## src/rtl/apb_led_pkg.sv

```systemverilog
// apb_led_pkg: shared constants and types for the APB LED blinker.
//   - word offsets (PADDR[4:2]) of every register
//   - CTRL bit positions
//   - APB read FSM state enum
package apb_led_pkg;

    localparam logic [2:0] ADDR_CTRL    = 3'd0;
    localparam logic [2:0] ADDR_PERIOD  = 3'd1;
    localparam logic [2:0] ADDR_PATTERN = 3'd2;
    localparam logic [2:0] ADDR_LEDMAN  = 3'd3;
    localparam logic [2:0] ADDR_STATUS  = 3'd4;
    localparam logic [2:0] ADDR_IRQ     = 3'd5;

    localparam int CTRL_EN   = 0;
    localparam int CTRL_MODE = 1;
    localparam int CTRL_IE   = 2;

    typedef enum logic [1:0] {
        IDLE    = 2'd0,
        RD_WAIT = 2'd1,
        RD_DONE = 2'd2
    } apb_state_e;

endpackage

```

## src/rtl/led_blink_core.sv

```systemverilog
// led_blink_core: prescaler + LED toggle engine.
//   clk, rst_n   clock, synchronous active-low reset
//   en           run the prescaler (held at 0 when low)
//   period       half-period in cycles; 0 behaves as 1
//   pattern      XOR mask applied to led_state at each toggle
//   clr          restart the prescaler; suppresses a coincident toggle
//   led_state    current blink value
//   tog_cnt      wrapping toggle counter
//   tog_pulse    high in the cycle whose closing edge toggles
module led_blink_core #(
    parameter int NUM_LEDS = 8,
    parameter int CNT_W    = 32,
    parameter int TOG_W    = 16
) (
    input  logic                clk,
    input  logic                rst_n,
    input  logic                en,
    input  logic [CNT_W-1:0]    period,
    input  logic [NUM_LEDS-1:0] pattern,
    input  logic                clr,
    output logic [NUM_LEDS-1:0] led_state,
    output logic [TOG_W-1:0]    tog_cnt,
    output logic                tog_pulse
);

    logic [CNT_W-1:0] cnt_q;
    logic [CNT_W-1:0] last;
    logic             term;

    // Terminal count is P-1 with P = max(period, 1).
    assign last      = (period == '0) ? '0 : period - CNT_W'(1);
    assign term      = (cnt_q == last);
    // A clearing register write on the terminal edge wins over the toggle.
    assign tog_pulse = en & term & ~clr;

    always_ff @(posedge clk) begin
        if (!rst_n) begin
            cnt_q     <= '0;
            led_state <= '0;
            tog_cnt   <= '0;
        end else begin
            if (!en || clr || term) cnt_q <= '0;
            else                    cnt_q <= cnt_q + CNT_W'(1);
            if (tog_pulse) begin
                led_state <= led_state ^ pattern;
                tog_cnt   <= tog_cnt + TOG_W'(1);
            end
        end
    end

endmodule

```

## src/rtl/apb_led_blink_slave.sv

```systemverilog
// apb_led_blink_slave: APB3 completer driving a bank of LEDs.
//   PCLK, PRESERN        clock, synchronous active-low reset
//   PSEL/PENABLE/PWRITE  APB control; PADDR[4:2] selects the register
//   PWDATA / PRDATA      write / read data
//   PREADY, PSLVERR      zero-wait writes, one-wait reads; error on unmapped/RO
//   IRQ                  toggle interrupt (only with APB_LED_IRQ_EN defined)
//   LED                  registered LED drive, active-high
// Optional feature macro: APB_LED_IRQ_EN (adds IRQ port, 0x14 W1C, CTRL.IE).
module apb_led_blink_slave
    import apb_led_pkg::*;
#(
    parameter int NUM_LEDS = 8,
    parameter int CNT_W    = 32,
    parameter int TOG_W    = 16
) (
    input  logic                PCLK,
    input  logic                PRESERN,
    input  logic                PSEL,
    input  logic                PENABLE,
    input  logic                PWRITE,
    input  logic [4:0]          PADDR,
    input  logic [31:0]         PWDATA,
    output logic [31:0]         PRDATA,
    output logic                PREADY,
    output logic                PSLVERR,
`ifdef APB_LED_IRQ_EN
    output logic                IRQ,
`endif
    output logic [NUM_LEDS-1:0] LED
);

`ifdef APB_LED_IRQ_EN
    localparam logic [2:0] CTRL_WMASK = 3'b111;
`else
    localparam logic [2:0] CTRL_WMASK = 3'b011;
`endif

    apb_state_e          state_q;
    logic [2:0]          ctrl_q;
    logic [CNT_W-1:0]    period_q;
    logic [NUM_LEDS-1:0] pattern_q;
    logic [NUM_LEDS-1:0] ledman_q;
    logic [NUM_LEDS-1:0] led_q, led_d;
    logic [31:0]         prdata_q;
    logic                rd_err_q;
    logic                irq_pend_q;

    logic [2:0]          addr;
    logic                wr_acc, wr_ok, rd_ok, wr_en, blink_clr;
    logic [31:0]         rd_data;
    logic [NUM_LEDS-1:0] led_state;
    logic [TOG_W-1:0]    tog_cnt;
    logic                tog_pulse;
    logic                unused_ok;

    assign addr      = PADDR[4:2];
    assign wr_acc    = PSEL & PENABLE & PWRITE;
    assign wr_en     = wr_acc & wr_ok;
    assign blink_clr = wr_en & ((addr == ADDR_CTRL) | (addr == ADDR_PERIOD));
    assign unused_ok = ^{PADDR[1:0], PWDATA};

    always_comb begin
        wr_ok = 1'b0;
        rd_ok = 1'b0;
        case (addr)
            ADDR_CTRL, ADDR_PERIOD, ADDR_PATTERN, ADDR_LEDMAN: begin
                wr_ok = 1'b1;
                rd_ok = 1'b1;
            end
            ADDR_STATUS: rd_ok = 1'b1;
`ifdef APB_LED_IRQ_EN
            ADDR_IRQ: begin
                wr_ok = 1'b1;
                rd_ok = 1'b1;
            end
`endif
            default: ;
        endcase
    end

    always_comb begin
        rd_data = '0;
        case (addr)
            ADDR_CTRL:    rd_data = 32'(ctrl_q);
            ADDR_PERIOD:  rd_data = 32'(period_q);
            ADDR_PATTERN: rd_data = 32'(pattern_q);
            ADDR_LEDMAN:  rd_data = 32'(ledman_q);
            ADDR_STATUS: begin
                rd_data[NUM_LEDS-1:0] = led_q;
                rd_data[31:16]        = 16'(tog_cnt);
            end
`ifdef APB_LED_IRQ_EN
            ADDR_IRQ:     rd_data[0] = irq_pend_q;
`endif
            default: ;
        endcase
    end

    // Engine only runs in blink mode; manual mode keeps led_state frozen.
    led_blink_core #(.NUM_LEDS(NUM_LEDS), .CNT_W(CNT_W), .TOG_W(TOG_W)) u_core (
        .clk       (PCLK),
        .rst_n     (PRESERN),
        .en        (ctrl_q[CTRL_EN] & ~ctrl_q[CTRL_MODE]),
        .period    (period_q),
        .pattern   (pattern_q),
        .clr       (blink_clr),
        .led_state (led_state),
        .tog_cnt   (tog_cnt),
        .tog_pulse (tog_pulse)
    );

    assign led_d   = ctrl_q[CTRL_MODE] ? ledman_q : led_state;
    assign PRDATA  = prdata_q;
    assign LED     = led_q;
    assign PREADY  = wr_acc | (state_q == RD_DONE);
    assign PSLVERR = (wr_acc & ~wr_ok) | ((state_q == RD_DONE) & rd_err_q);
`ifdef APB_LED_IRQ_EN
    assign IRQ     = irq_pend_q & ctrl_q[CTRL_IE];
`endif

    always_ff @(posedge PCLK) begin
        if (!PRESERN) begin
            state_q    <= IDLE;
            ctrl_q     <= '0;
            period_q   <= CNT_W'(1);
            pattern_q  <= '1;
            ledman_q   <= '0;
            led_q      <= '0;
            prdata_q   <= '0;
            rd_err_q   <= 1'b0;
            irq_pend_q <= 1'b0;
        end else begin
            led_q <= led_d;

            case (state_q)
                IDLE: if (PSEL && !PENABLE && !PWRITE) state_q <= RD_WAIT;
                RD_WAIT: begin
                    if (!PSEL) begin
                        state_q <= IDLE;           // aborted read
                    end else if (PENABLE) begin
                        state_q  <= RD_DONE;
                        prdata_q <= rd_data;
                        rd_err_q <= ~rd_ok;
                    end
                end
                default: state_q <= IDLE;          // RD_DONE and illegal
            endcase

            if (wr_en) begin
                case (addr)
                    ADDR_CTRL:    ctrl_q    <= PWDATA[2:0] & CTRL_WMASK;
                    ADDR_PERIOD:  period_q  <= PWDATA[CNT_W-1:0];
                    ADDR_PATTERN: pattern_q <= PWDATA[NUM_LEDS-1:0];
                    ADDR_LEDMAN:  ledman_q  <= PWDATA[NUM_LEDS-1:0];
                    default: ;
                endcase
            end

`ifdef APB_LED_IRQ_EN
            // Set has priority over a coincident W1C.
            if (tog_pulse)
                irq_pend_q <= 1'b1;
            else if (wr_en && addr == ADDR_IRQ && PWDATA[0])
                irq_pend_q <= 1'b0;
`endif
        end
    end

endmodule

```

## config.mk

```make
export PLATFORM = ihp-sg13g2
export DESIGN_NAME = apb_led_blink_slave
export DESIGN_NICKNAME = d
export VERILOG_FILES = /design/src/rtl/apb_led_pkg.sv /design/src/rtl/led_blink_core.sv /design/src/rtl/apb_led_blink_slave.sv
export SDC_FILE = /design/constraint.sdc
export NUM_CORES = 1
export LEC_CHECK = 0
export ABC_CLOCK_PERIOD_IN_PS = 6700
export BUFFER_PORTS_ARGS = -buffer_cell sg13g2_buf_1
export CORE_MARGIN = 20
export CORE_UTILIZATION = 28
export CTS_CLUSTER_DIAMETER = 80
export DETAILED_ROUTE_END_ITERATION = 10
export SETUP_SLACK_MARGIN = 0.4
export SLEW_MARGIN = 5
export SYNTH_ARGS = -nofsm -noshare
export SYNTH_HDL_FRONTEND = slang
export SYNTH_SLANG_ARGS = --single-unit
export TNS_END_PERCENT = 1
```

## constraint.sdc

```tcl
create_clock -name PCLK -period 6.7 [get_ports PCLK]
set_input_delay 1.005 -clock PCLK [delete_from_list [all_inputs] [get_ports PCLK]]
set_output_delay 1.005 -clock PCLK [all_outputs]
set_load 0.05 [all_outputs]
```

==> metrics.txt, run 1 <==
# TYPE chip_impl_metric gauge
chip_impl_metric{name="drv.max_cap_violation_count",unit=""} 0
chip_impl_info{name="final_cell_mix",value="160 x sg13g2_buf_1, 149 x sg13g2_dfrbpq_1, 149 x sg13g2_tiehi"} 1
chip_impl_info{name="crit_path_launch_type",value="flop"} 1
chip_impl_metric{name="number_of_cells_on_the_worst_hold_path",unit=""} 2
chip_impl_metric{name="syn-instance-count",unit=""} 1092
chip_impl_metric{name="achievable_clock_frequency",unit="GHz"} 0.260
chip_impl_info{name="hold_path.class",value="reg2reg"} 1
chip_impl_metric{name="antenna_left",unit=""} 0
chip_impl_metric{name="areaGrowthSynthToFinish",unit="%"} 13.8
chip_impl_info{name="tritoncts",value="done"} 1
chip_impl_metric{name="cp.arrival",unit="ns"} 4.08
chip_impl_metric{name="postLayoutCellArea",unit="mm^2"} 0.0196
chip_impl_metric{name="timing.final.setup_violations",unit=""} 0
chip_impl_info{name="crit_path_end_kind",value="flop"} 1
chip_impl_metric{name="worst_skew_pair.late_latency",unit="ns"} 0.38
chip_impl_metric{name="floorplan.initialDensity",unit="%"} 28.8
chip_impl_metric{name="detailed_place.area",unit="mm^2"} 0.0181
chip_impl_info{name="worst-setup-path-type",value="reg2reg"} 1
chip_impl_metric{name="antenna_found_initial",unit=""} 0
chip_impl_metric{name="htree_levels",unit=""} 5
chip_impl_metric{name="clockBufferDepth",unit=""} 3
chip_impl_metric{name="wl_per_cell",unit="um"} 27.0
chip_impl_metric{name="setup_fix_buffers_added_after_clock_tree_synthesis",unit=""} 0
chip_impl_metric{name="drtPass1Iterations",unit=""} 4
chip_impl_metric{name="register_area_share_after_synthesis",unit="%"} 42.3
chip_impl_info{name="run_status",value="complete, but fails checks"} 1
chip_impl_metric{name="worst-r2r-cell-count",unit=""} 12
chip_impl_metric{name="hold_buffers",unit=""} 0
chip_impl_metric{name="dieHeight",unit="um"} 288
chip_impl_metric{name="design_power_total",unit="W"} 0.00234
chip_impl_metric{name="post_cts.resized_instances",unit=""} 0
chip_impl_metric{name="finish.utilization",unit="%"} 32.8
chip_impl_metric{name="worstPathMaxFanout",unit=""} 8
chip_impl_metric{name="drt-initial-drc-count",unit=""} 428
chip_impl_metric{name="die_width",unit="um"} 288
chip_impl_metric{name="ys_types",unit=""} 39
chip_impl_metric{name="grt_first_pass_wirelength",unit="um"} 55400
chip_impl_info{name="layout_commonest_cell",value="sg13g2_buf_1"} 1
chip_impl_metric{name="insertedDiodeCount",unit=""} 0
chip_impl_metric{name="std_cell_rows",unit=""} 64
chip_impl_metric{name="p_leak",unit="nW"} 2590
chip_impl_metric{name="globalRouteTotalUtil",unit="%"} 5.68
chip_impl_metric{name="tritoncts.num_buffers",unit=""} 49
chip_impl_metric{name="io-pin-count",unit=""} 84
chip_impl_metric{name="layout.nets",unit=""} 1370
chip_impl_metric{name="fin_tns_setup",unit="ns"} 0
chip_impl_metric{name="routed-via-count",unit=""} 7912
chip_impl_metric{name="coreArea",unit="mm^2"} 0.0599
chip_impl_info{name="root_buffer_master",value="sg13g2_buf_8"} 1
chip_impl_metric{name="fin_clk_skew",unit="ns"} 0.0149
chip_impl_metric{name="fanout_violations",unit=""} 1
chip_impl_info{name="setup_repair_after_global_routing_missed_its_margin",value="no"} 1
chip_impl_info{name="failed_checks",value="fanout limit"} 1
chip_impl_metric{name="wl",unit="um"} 36100
chip_impl_metric{name="grt_start_max_net_pins",unit=""} 17
chip_impl_metric{name="post-route-drc-count",unit=""} 0
chip_impl_metric{name="worst-slew-pin-transition",unit="ns"} 1.09
chip_impl_metric{name="syn_area_per_cell",unit="um^2"} 15.8
chip_impl_metric{name="gp_congestion",unit=""} 0.503
chip_impl_metric{name="yosys_warnings",unit=""} 1
chip_impl_metric{name="filler_cell_count",unit=""} 3969
chip_impl_metric{name="finalHoldViolCount",unit=""} 0
chip_impl_metric{name="timing.max_slew.rel_slack",unit="%"} 56.3
chip_impl_metric{name="final_max_slew_viols",unit=""} 0
chip_impl_metric{name="viasPerCell",unit=""} 5.92
chip_impl_metric{name="clock_sink_count",unit=""} 149
chip_impl_metric{name="postSynthRegisterBits",unit=""} 149
chip_impl_metric{name="clk_pin_slew",unit="ns"} 0.03
chip_impl_metric{name="min_period_over_period",unit="%"} 57.4
chip_impl_metric{name="num_tap_cells",unit=""} 0
chip_impl_metric{name="first_global_vias",unit=""} 7987
chip_impl_metric{name="placement.io_buffers",unit=""} 81
chip_impl_metric{name="layout-drive-gt1-share",unit="%"} 8.75
chip_impl_metric{name="gr-total-overflow",unit=""} 0
chip_impl_metric{name="synthesis.area",unit="mm^2"} 0.0173
chip_impl_metric{name="detailed_place_hpwl",unit="um"} 28300
chip_impl_metric{name="fp.dieArea",unit="mm^2"} 0.0831
chip_impl_metric{name="worst_ep_required_time",unit="ns"} 6.94
chip_impl_metric{name="worst_ir_drop_vdd",unit="uV"} 1540
chip_impl_metric{name="power_density",unit="mW/mm^2"} 119
chip_impl_metric{name="timing.final.crit_period",unit="ns"} 3.85
-- synth_stat cells, drive strengths merged --
library cell | number | area share (%)
a21o | 6 | 0.44
a21oi | 66 | 3.5
a221oi | 6 | 0.50
a22oi | 55 | 3.5
and2 | 40 | 2.1
and3 | 10 | 0.74
and4 | 9 | 0.77
buf | 123 | 8.2
dfrbpq | 149 | 42
inv | 58 | 1.8
mux2 | 47 | 5.0
mux4 | 1 | 0.22
nand2 | 113 | 4.8
nand2b | 49 | 2.6
nand3 | 37 | 1.9
nand3b | 4 | 0.29
nand4 | 21 | 1.3
nor2 | 75 | 3.2
nor2b | 7 | 0.37
nor3 | 82 | 6.6
nor4 | 21 | 1.7
o21ai | 33 | 1.7
or2 | 6 | 0.32
or3 | 5 | 0.38
or4 | 11 | 0.94
tiehi | 1 | 0.042
xnor2 | 38 | 3.2
xor2 | 19 | 1.6
-- flip-flops by register name, summed over array words and instances (netlist names) --
name / count
PRDATA: 32
period_q: 32
u_core.cnt_q: 32
u_core.tog_cnt: 16
LED: 8
ledman_q: 8
pattern_q: 8
u_core.led_state: 8
ctrl_q: 2
state_q: 2
rd_err_q: 1
-- final cells by class --
class	count	area [um^2]	share of cell area, %
multi-input cells	761	8220	41.8
flip-flops and latches	149	7300	37.2
clock buffers	49	1500	7.66
repair buffers	160	1160	5.91
tie cells	149	1080	5.51
inverters	58	316	1.61
clock inverters	11	59.9	0.305
-- worst max-delay path, cell delays in order, from the launching register on --
cell and delay (ns):
sg13g2_dfrbpq_1 0.26, sg13g2_nor4_2 0.34, sg13g2_nand4_1 0.55, sg13g2_buf_1 0.25, sg13g2_nor4_1 0.26, sg13g2_mux2_1 0.22
sg13g2_xnor2_1 0.11, sg13g2_nor3_2 0.12, sg13g2_nand4_1 0.59, sg13g2_nor2_2 0.37, sg13g2_buf_1 0.27, sg13g2_buf_1 0.28
sg13g2_nor3_2 0.10
-- kinds of logic (layout without fill, tap and decap cells) --
family          Yosys count  count (layout)  share of synthesized area, %
compound gates          166             166                          9.61
xor+xnor                 57              57                          4.80
buf+inv                 181             278                          10.0
flops                   149             149                          42.3
mux                      48              48                          5.19
other cells               1             149                        0.0421
simple gates            490             490                          28.0
-- power by group --
| part | internal, W | switching [W] | total [W] |
|---|---|---|---|
| Clock | 0.000712 | 0.000324 | 0.00104 |
| Combinational | 0.0000248 | 0.0000751 | 0.000100 |
| Sequential | 0.00120 | 0.00000277 | 0.00120 |
-- per-layer routing --
metal | GRT usage [%] | routed length (um) | vias to the layer above
Metal1 | - | - | 4154
Metal2 | 14.1 | 18800 | 3560
Metal3 | 8.99 | 16000 | 198
Metal4 | 0.144 | 1260 | 0
Metal5 | 0 | 0 | -
-- metrics by stage --
stage / instances / hold slack [ns] / worst slack [ns]
detailed placement: 1277 / 0.291 / 2.88
CTS: 1337 / 0.298 / 2.86
global route: 1337 / 0.314 / 2.57
global placement: 1277 / 0.287 / 2.95
finish: 1337 / 0.297 / 2.85
floorplan: 1240 / 0.284 / 4.05
-- worst paths after layout --
kind	startpoint	end	slack [ns]
min reg2reg	PRDATA[2]	PRDATA[2]	0.30
min	PRDATA[2]	PRDATA[2]	0.30
max reg2reg	period_q[1]	u_core.cnt_q[7]	2.85
max	period_q[1]	u_core.cnt_q[7]	2.85
(Power assumes the default switching activity.)
==> run 2: changes to the inputs <==
Settings changed: ABC_CLOCK_PERIOD_IN_PS 6700 to 3810.
Clock period 6.7 ns to 3.81 ns, I/O delays scaled along.
==> metrics.txt, run 2 (synthesis gave the netlist of run 1 again) <==
# TYPE chip_impl_metric gauge
chip_impl_info{name="root_buffer_master",value="sg13g2_buf_8"} 1
chip_impl_metric{name="grt_start_max_net_pins",unit=""} 17
chip_impl_metric{name="coreArea",unit="mm^2"} 0.0599
chip_impl_info{name="crit_path_launch_type",value="flop"} 1
chip_impl_metric{name="achievable_clock_frequency",unit="GHz"} 0.323
chip_impl_metric{name="fp.dieArea",unit="mm^2"} 0.0831
chip_impl_metric{name="p_leak",unit="nW"} 2590
chip_impl_metric{name="setup_fix_buffers_added_after_clock_tree_synthesis",unit=""} 0
chip_impl_info{name="tritoncts",value="done"} 1
chip_impl_metric{name="areaGrowthSynthToFinish",unit="%"} 14.4
chip_impl_metric{name="layout.nets",unit=""} 1375
chip_impl_metric{name="placement.setup.worst_slack",unit="ns"} 0.720
chip_impl_metric{name="design_power_total",unit="W"} 0.00415
chip_impl_metric{name="timing.final.setup_violations",unit=""} 0
chip_impl_info{name="hold_path.class",value="reg2reg"} 1
chip_impl_metric{name="routed-via-count",unit=""} 8013
chip_impl_metric{name="num_tap_cells",unit=""} 0
chip_impl_metric{name="finalHoldViolCount",unit=""} 0
chip_impl_metric{name="min_period_over_period",unit="%"} 81.3
chip_impl_metric{name="post-route-drc-count",unit=""} 0
chip_impl_metric{name="insertedDiodeCount",unit=""} 0
chip_impl_metric{name="gr-total-overflow",unit=""} 0
chip_impl_metric{name="grt_first_pass_wirelength",unit="um"} 56800
chip_impl_metric{name="layout-drive-gt1-share",unit="%"} 9.09
chip_impl_metric{name="wl_metal2",unit="um"} 19300
chip_impl_metric{name="worst-slew-pin-transition",unit="ns"} 0.960
chip_impl_info{name="highest-signal-layer",value="Metal4"} 1
chip_impl_metric{name="ff_latch_area",unit="mm^2"} 0.00730
chip_impl_metric{name="cp.arrival",unit="ns"} 3.35
chip_impl_metric{name="hold_buffers",unit=""} 0
chip_impl_info{name="crit_path_end_kind",value="flop"} 1
chip_impl_metric{name="worst_ir_drop_vdd",unit="uV"} 4060
chip_impl_metric{name="detailed_place_hpwl",unit="um"} 28500
chip_impl_metric{name="clockBufferDepth",unit=""} 3
chip_impl_info{name="failed_checks",value="fanout limit"} 1
chip_impl_metric{name="filler_cell_count",unit=""} 3950
chip_impl_metric{name="htree_levels",unit=""} 5
chip_impl_metric{name="worst_ep_required_time",unit="ns"} 4.06
chip_impl_metric{name="wl",unit="um"} 36600
chip_impl_metric{name="viasPerCell",unit=""} 5.97
chip_impl_metric{name="fanout_violations",unit=""} 1
chip_impl_info{name="worst-setup-path-type",value="reg2reg"} 1
chip_impl_metric{name="wl_metal4",unit="um"} 1110
chip_impl_metric{name="worstPathMaxFanout",unit=""} 8
chip_impl_metric{name="fin_tns_setup",unit="ns"} 0
chip_impl_metric{name="placement.io_buffers",unit=""} 81
chip_impl_metric{name="wl_metal3",unit="um"} 16200
chip_impl_metric{name="final_max_slew_viols",unit=""} 0
chip_impl_metric{name="drv.max_cap_violation_count",unit=""} 0
chip_impl_info{name="run_status",value="complete, but fails checks"} 1
chip_impl_metric{name="drt-initial-drc-count",unit=""} 415
chip_impl_metric{name="timing.final.crit_period",unit="ns"} 3.10
chip_impl_metric{name="timing.max_slew.rel_slack",unit="%"} 61.7
chip_impl_metric{name="final.setup.worst_slack",unit="ns"} 0.713
chip_impl_metric{name="power_density",unit="mW/mm^2"} 210
chip_impl_info{name="layout_commonest_cell",value="sg13g2_buf_1"} 1
chip_impl_metric{name="wl_per_cell",unit="um"} 27.3
chip_impl_metric{name="gp_congestion",unit=""} 0.504
chip_impl_metric{name="io-pin-count",unit=""} 84
chip_impl_metric{name="first_global_vias",unit=""} 8101
chip_impl_metric{name="antenna_left",unit=""} 0
chip_impl_metric{name="hold_ws",unit="ns"} 0.295
chip_impl_metric{name="worst_skew_pair.late_latency",unit="ns"} 0.39
chip_impl_metric{name="drtPass1Iterations",unit=""} 5
chip_impl_metric{name="clk_pin_slew",unit="ns"} 0.03
chip_impl_metric{name="post_cts.resized_instances",unit=""} 0
chip_impl_metric{name="antenna_found_initial",unit=""} 0
chip_impl_info{name="setup_repair_after_global_routing_missed_its_margin",value="no"} 1
chip_impl_metric{name="tritoncts.num_buffers",unit=""} 49
chip_impl_metric{name="fin_clk_skew",unit="ns"} 0.0248
chip_impl_metric{name="dieHeight",unit="um"} 288
chip_impl_metric{name="die_width",unit="um"} 288
chip_impl_metric{name="clock_sink_count",unit=""} 149
chip_impl_metric{name="floorplan.initialDensity",unit="%"} 28.8
chip_impl_metric{name="std_cell_rows",unit=""} 64
chip_impl_metric{name="multi_input_comb_area",unit="mm^2"} 0.00822
chip_impl_info{name="final_cell_mix",value="160 x sg13g2_buf_1, 149 x sg13g2_dfrbpq_1, 149 x sg13g2_tiehi"} 1
chip_impl_metric{name="globalRouteTotalUtil",unit="%"} 5.80
## run 2: changes by cell type in the layout (fill, tap and decap cells not counted), sizes merged
| cell | delta |
|---|---|
| buf | +5 |
## run 2: path summary, 6_finish.rpt
path | slack [ns] | end | startpoint | depth (start not counted)
max | 0.71 | u_core.led_state[7] | period_q[1] | 12
min reg2reg | 0.30 | PRDATA[4] | PRDATA[4] | 2
max reg2reg | 0.71 | u_core.led_state[7] | period_q[1] | 12
min | 0.30 | PRDATA[4] | PRDATA[4] | 2
## run 2: metal layers
layer | global-route usage, % | up-vias
Metal1 | - | 4166
Metal2 | 14.5 | 3665
Metal3 | 9.19 | 182
Metal4 | 0.0923 | 0
Metal5 | 0 | -
## run 2: worst max-delay path, cell delays in order (launching register included)
cell and delay, ns:
sg13g2_dfrbpq_1 0.25, sg13g2_nor4_2 0.39, sg13g2_and4_1 0.31, sg13g2_nand4_1 0.36, sg13g2_buf_1 0.24, sg13g2_a21o_1 0.14, sg13g2_o21ai_1 0.04, sg13g2_nand4_1 0.12
sg13g2_or4_1 0.39, sg13g2_buf_2 0.20, sg13g2_buf_1 0.22, sg13g2_nor3_2 0.14, sg13g2_mux2_1 0.18
## run 2: final cells by class
| type | instances | share of cell area (%) |
|---|---|---|
| clock buffers | 49 | 7.62 |
| clock inverters | 11 | 0.303 |
| inverters | 58 | 1.60 |
| multi-input cells | 761 | 41.6 |
| flip-flops and latches | 149 | 37.0 |
| tie cells | 149 | 5.48 |
| repair buffers | 165 | 6.41 |
## run 2: through the flow
| stage | std cells | area, um^2 | utilization [%] |
|---|---|---|---|
| detailed placement | 1282 | 18200 | 30.3 |
| finish | 1342 | 19700 | 32.9 |
| global placement | 1282 | 18200 | 30.3 |
| CTS | 1342 | 19700 | 32.9 |
| floorplan | 1240 | 18300 | - |
| global route | 1342 | 19700 | 32.9 |
## run 2: report_power, final
part	total (W)	switching [W]	internal (W)
Sequential	0.00212	0.00000491	0.00211
Clock	0.00183	0.000576	0.00125
Combinational	0.000196	0.000134	0.0000616
==> run 3: changes to the inputs <==
Settings changed: ABC_CLOCK_PERIOD_IN_PS 3810 to 3000.
Clock period 3.81 ns to 3 ns, I/O delays scaled along.
==> metrics.txt, run 3 (synthesis gave the netlist of run 1 again) <==
# TYPE chip_impl_metric gauge
chip_impl_info{name="run_status",value="complete, but fails checks"} 1
chip_impl_info{name="failed_checks",value="fanout limit"} 1
chip_impl_info{name="setup_repair_after_global_routing_missed_its_margin",value="yes"} 1
chip_impl_metric{name="clk_pin_slew",unit="ns"} 0.03
chip_impl_metric{name="post-route-drc-count",unit=""} 0
chip_impl_metric{name="fin_clk_skew",unit="ns"} 0.0144
chip_impl_metric{name="floorplan.initialDensity",unit="%"} 28.8
chip_impl_metric{name="placement.setup.worst_slack",unit="ns"} 0.351
chip_impl_info{name="crit_path_launch_type",value="flop"} 1
chip_impl_metric{name="buffers_inverters_on_critical_path",unit=""} 2
chip_impl_metric{name="timing.final.setup_violations",unit=""} 0
chip_impl_metric{name="hold_buffers",unit=""} 0
chip_impl_metric{name="r2r_setup_slk",unit="ns"} 0.53
chip_impl_info{name="timing.critical_path.cells",value="or4_1, nor2_1, buf_1, a21oi_1, a221oi_1, nor2b_1, nand4_1, or4_2, buf_1, nor3_2, mux2_1"} 1
chip_impl_metric{name="drt-initial-drc-count",unit=""} 557
chip_impl_info{name="critical_path.reg2reg.startpoint",value="period_q[17]"} 1
chip_impl_info{name="worst-setup-path-type",value="reg2reg"} 1
chip_impl_metric{name="grt_first_pass_wirelength",unit="um"} 57400
chip_impl_metric{name="cp.arrival",unit="ns"} 2.72
chip_impl_metric{name="io-pin-count",unit=""} 84
chip_impl_metric{name="finalHoldViolCount",unit=""} 0
chip_impl_info{name="tritoncts",value="done"} 1
chip_impl_info{name="layout_commonest_cell",value="sg13g2_buf_1"} 1
chip_impl_info{name="hold_path_startpoint",value="PWRITE"} 1
chip_impl_metric{name="clock_sink_count",unit=""} 149
chip_impl_metric{name="viasPerCell",unit=""} 6.00
chip_impl_info{name="cp_common_cell",value="sg13g2_buf_1"} 1
chip_impl_metric{name="layout.nets",unit=""} 1390
chip_impl_metric{name="worst_ir_drop_vdd",unit="uV"} 4360
chip_impl_metric{name="routed-via-count",unit=""} 8145
chip_impl_info{name="crit_path_end_kind",value="flop"} 1
chip_impl_metric{name="timing.final.crit_period",unit="ns"} 2.47
chip_impl_metric{name="fin_tns_setup",unit="ns"} 0
chip_impl_metric{name="final-instance-count-excl-fill",unit=""} 1357
chip_impl_metric{name="gp_congestion",unit=""} 0.508
chip_impl_metric{name="clockBufferDepth",unit=""} 3
chip_impl_metric{name="number_of_cells_on_the_worst_hold_path",unit=""} 2
chip_impl_metric{name="wl_per_cell",unit="um"} 27.2
chip_impl_metric{name="drtPass1Iterations",unit=""} 5
chip_impl_info{name="hold_path.class",value="in2reg"} 1
chip_impl_metric{name="detailed_place_hpwl",unit="um"} 28700
chip_impl_metric{name="drv.max_cap_violation_count",unit=""} 0
chip_impl_metric{name="worst-r2r-cell-count",unit=""} 11
chip_impl_metric{name="slowest_delay",unit="ns"} 0.37
chip_impl_metric{name="coreArea",unit="mm^2"} 0.0599
chip_impl_metric{name="gr-total-overflow",unit=""} 0
chip_impl_metric{name="worst-slew-pin-transition",unit="ns"} 0.459
chip_impl_metric{name="final_max_slew_viols",unit=""} 0
chip_impl_metric{name="finish.utilization",unit="%"} 33.2
chip_impl_metric{name="timing.max_slew.rel_slack",unit="%"} 81.7
chip_impl_info{name="path_delay_family",value="simple AND/OR/NAND/NOR gates"} 1
chip_impl_metric{name="first_global_vias",unit=""} 8268
chip_impl_metric{name="die_width",unit="um"} 288
chip_impl_metric{name="final.setup.worst_slack",unit="ns"} 0.530
chip_impl_metric{name="worst_ep_required_time",unit="ns"} 3.25
chip_impl_metric{name="areaGrowthSynthToFinish",unit="%"} 15.3
chip_impl_metric{name="dieHeight",unit="um"} 288
chip_impl_metric{name="tritoncts.num_buffers",unit=""} 49
chip_impl_metric{name="num_tap_cells",unit=""} 0
chip_impl_metric{name="antenna_left",unit=""} 0
chip_impl_metric{name="layout-drive-gt1-share",unit="%"} 10.0
chip_impl_metric{name="achievable_clock_frequency",unit="GHz"} 0.405
chip_impl_info{name="worst_hold_path.endpoint",value="state_q[0]"} 1
chip_impl_metric{name="grt_start_max_net_pins",unit=""} 17
chip_impl_metric{name="fanout_violations",unit=""} 1
chip_impl_info{name="timing.critical_path.slowest_stage_cell",value="sg13g2_or4_1"} 1
chip_impl_metric{name="worst_skew_pair.late_latency",unit="ns"} 0.38
chip_impl_metric{name="min_period_over_period",unit="%"} 82.3
chip_impl_metric{name="wl",unit="um"} 36900
chip_impl_info{name="root_buffer_master",value="sg13g2_buf_8"} 1
chip_impl_info{name="timing.rr.end",value="u_core.tog_cnt[3]"} 1
chip_impl_info{name="final_cell_mix",value="163 x sg13g2_buf_1, 149 x sg13g2_dfrbpq_1, 149 x sg13g2_tiehi"} 1
chip_impl_metric{name="insertedDiodeCount",unit=""} 0
chip_impl_metric{name="hold_ws",unit="ns"} 0.230
chip_impl_metric{name="power_density",unit="mW/mm^2"} 265
chip_impl_metric{name="p_leak",unit="nW"} 2580
chip_impl_metric{name="std_cell_rows",unit=""} 64
chip_impl_metric{name="globalRouteTotalUtil",unit="%"} 5.86
chip_impl_metric{name="placement.io_buffers",unit=""} 81
chip_impl_metric{name="worstPathMaxFanout",unit=""} 8
chip_impl_metric{name="htree_levels",unit=""} 5
chip_impl_metric{name="antenna_found_initial",unit=""} 0
chip_impl_metric{name="fp.dieArea",unit="mm^2"} 0.0831
chip_impl_metric{name="placed_cells",unit=""} 1292
run 3: area by class of cell:
cell class	count	area, um^2
Fill cell	3946	40000
Multi-Input combinational cell	761	8220
Sequential cell	149	7300
Clock buffer	49	1500
Timing Repair Buffer	180	1410
Tie cell	149	1080
Inverter	58	316
Clock inverter	11	59.9
run 3: timing repair:
item,in CTS,in global routing
pin swaps,1,3
gates resized for setup,0,5
setup buffers,2,3
endpoints found under the setup margin,33,55
run 3: how the worst max path moves through the flow:
stage | start | to | cells past startpoint
6_report | period_q[17] | u_core.tog_cnt[3] | 11
5_1_grt | period_q[1] | u_core.tog_cnt[11] | 13
4_1_cts | period_q[1] | u_core.led_state[7] | 12
3_5_place_dp | period_q[1] | u_core.cnt_q[25] | 12
3_3_place_gp | period_q[1] | u_core.cnt_q[2] | 12
2_1_floorplan | period_q[0] | u_core.tog_cnt[3] | 14
run 3: layer usage:
metal / GRT usage [%] / routed length [um]
Metal5: 0 / 0
Metal4: 0.0974 / 1490
Metal3: 9.31 / 16400
Metal2: 14.6 / 19100
run 3: per-stage QoR:
step / total power [W] / cell area (um^2)
floorplan: 0.00292 / 18300
global placement: 0.00294 / 18200
detailed placement: 0.00295 / 18200
CTS: 0.00529 / 19800
global route: 0.00542 / 19900
finish: 0.00527 / 19900
run 3: report_power, final:
group          internal (W)  switching (W)
Sequential          0.00268     0.00000613
Combinational     0.0000859       0.000173
Clock               0.00159       0.000730
Total               0.00436       0.000910
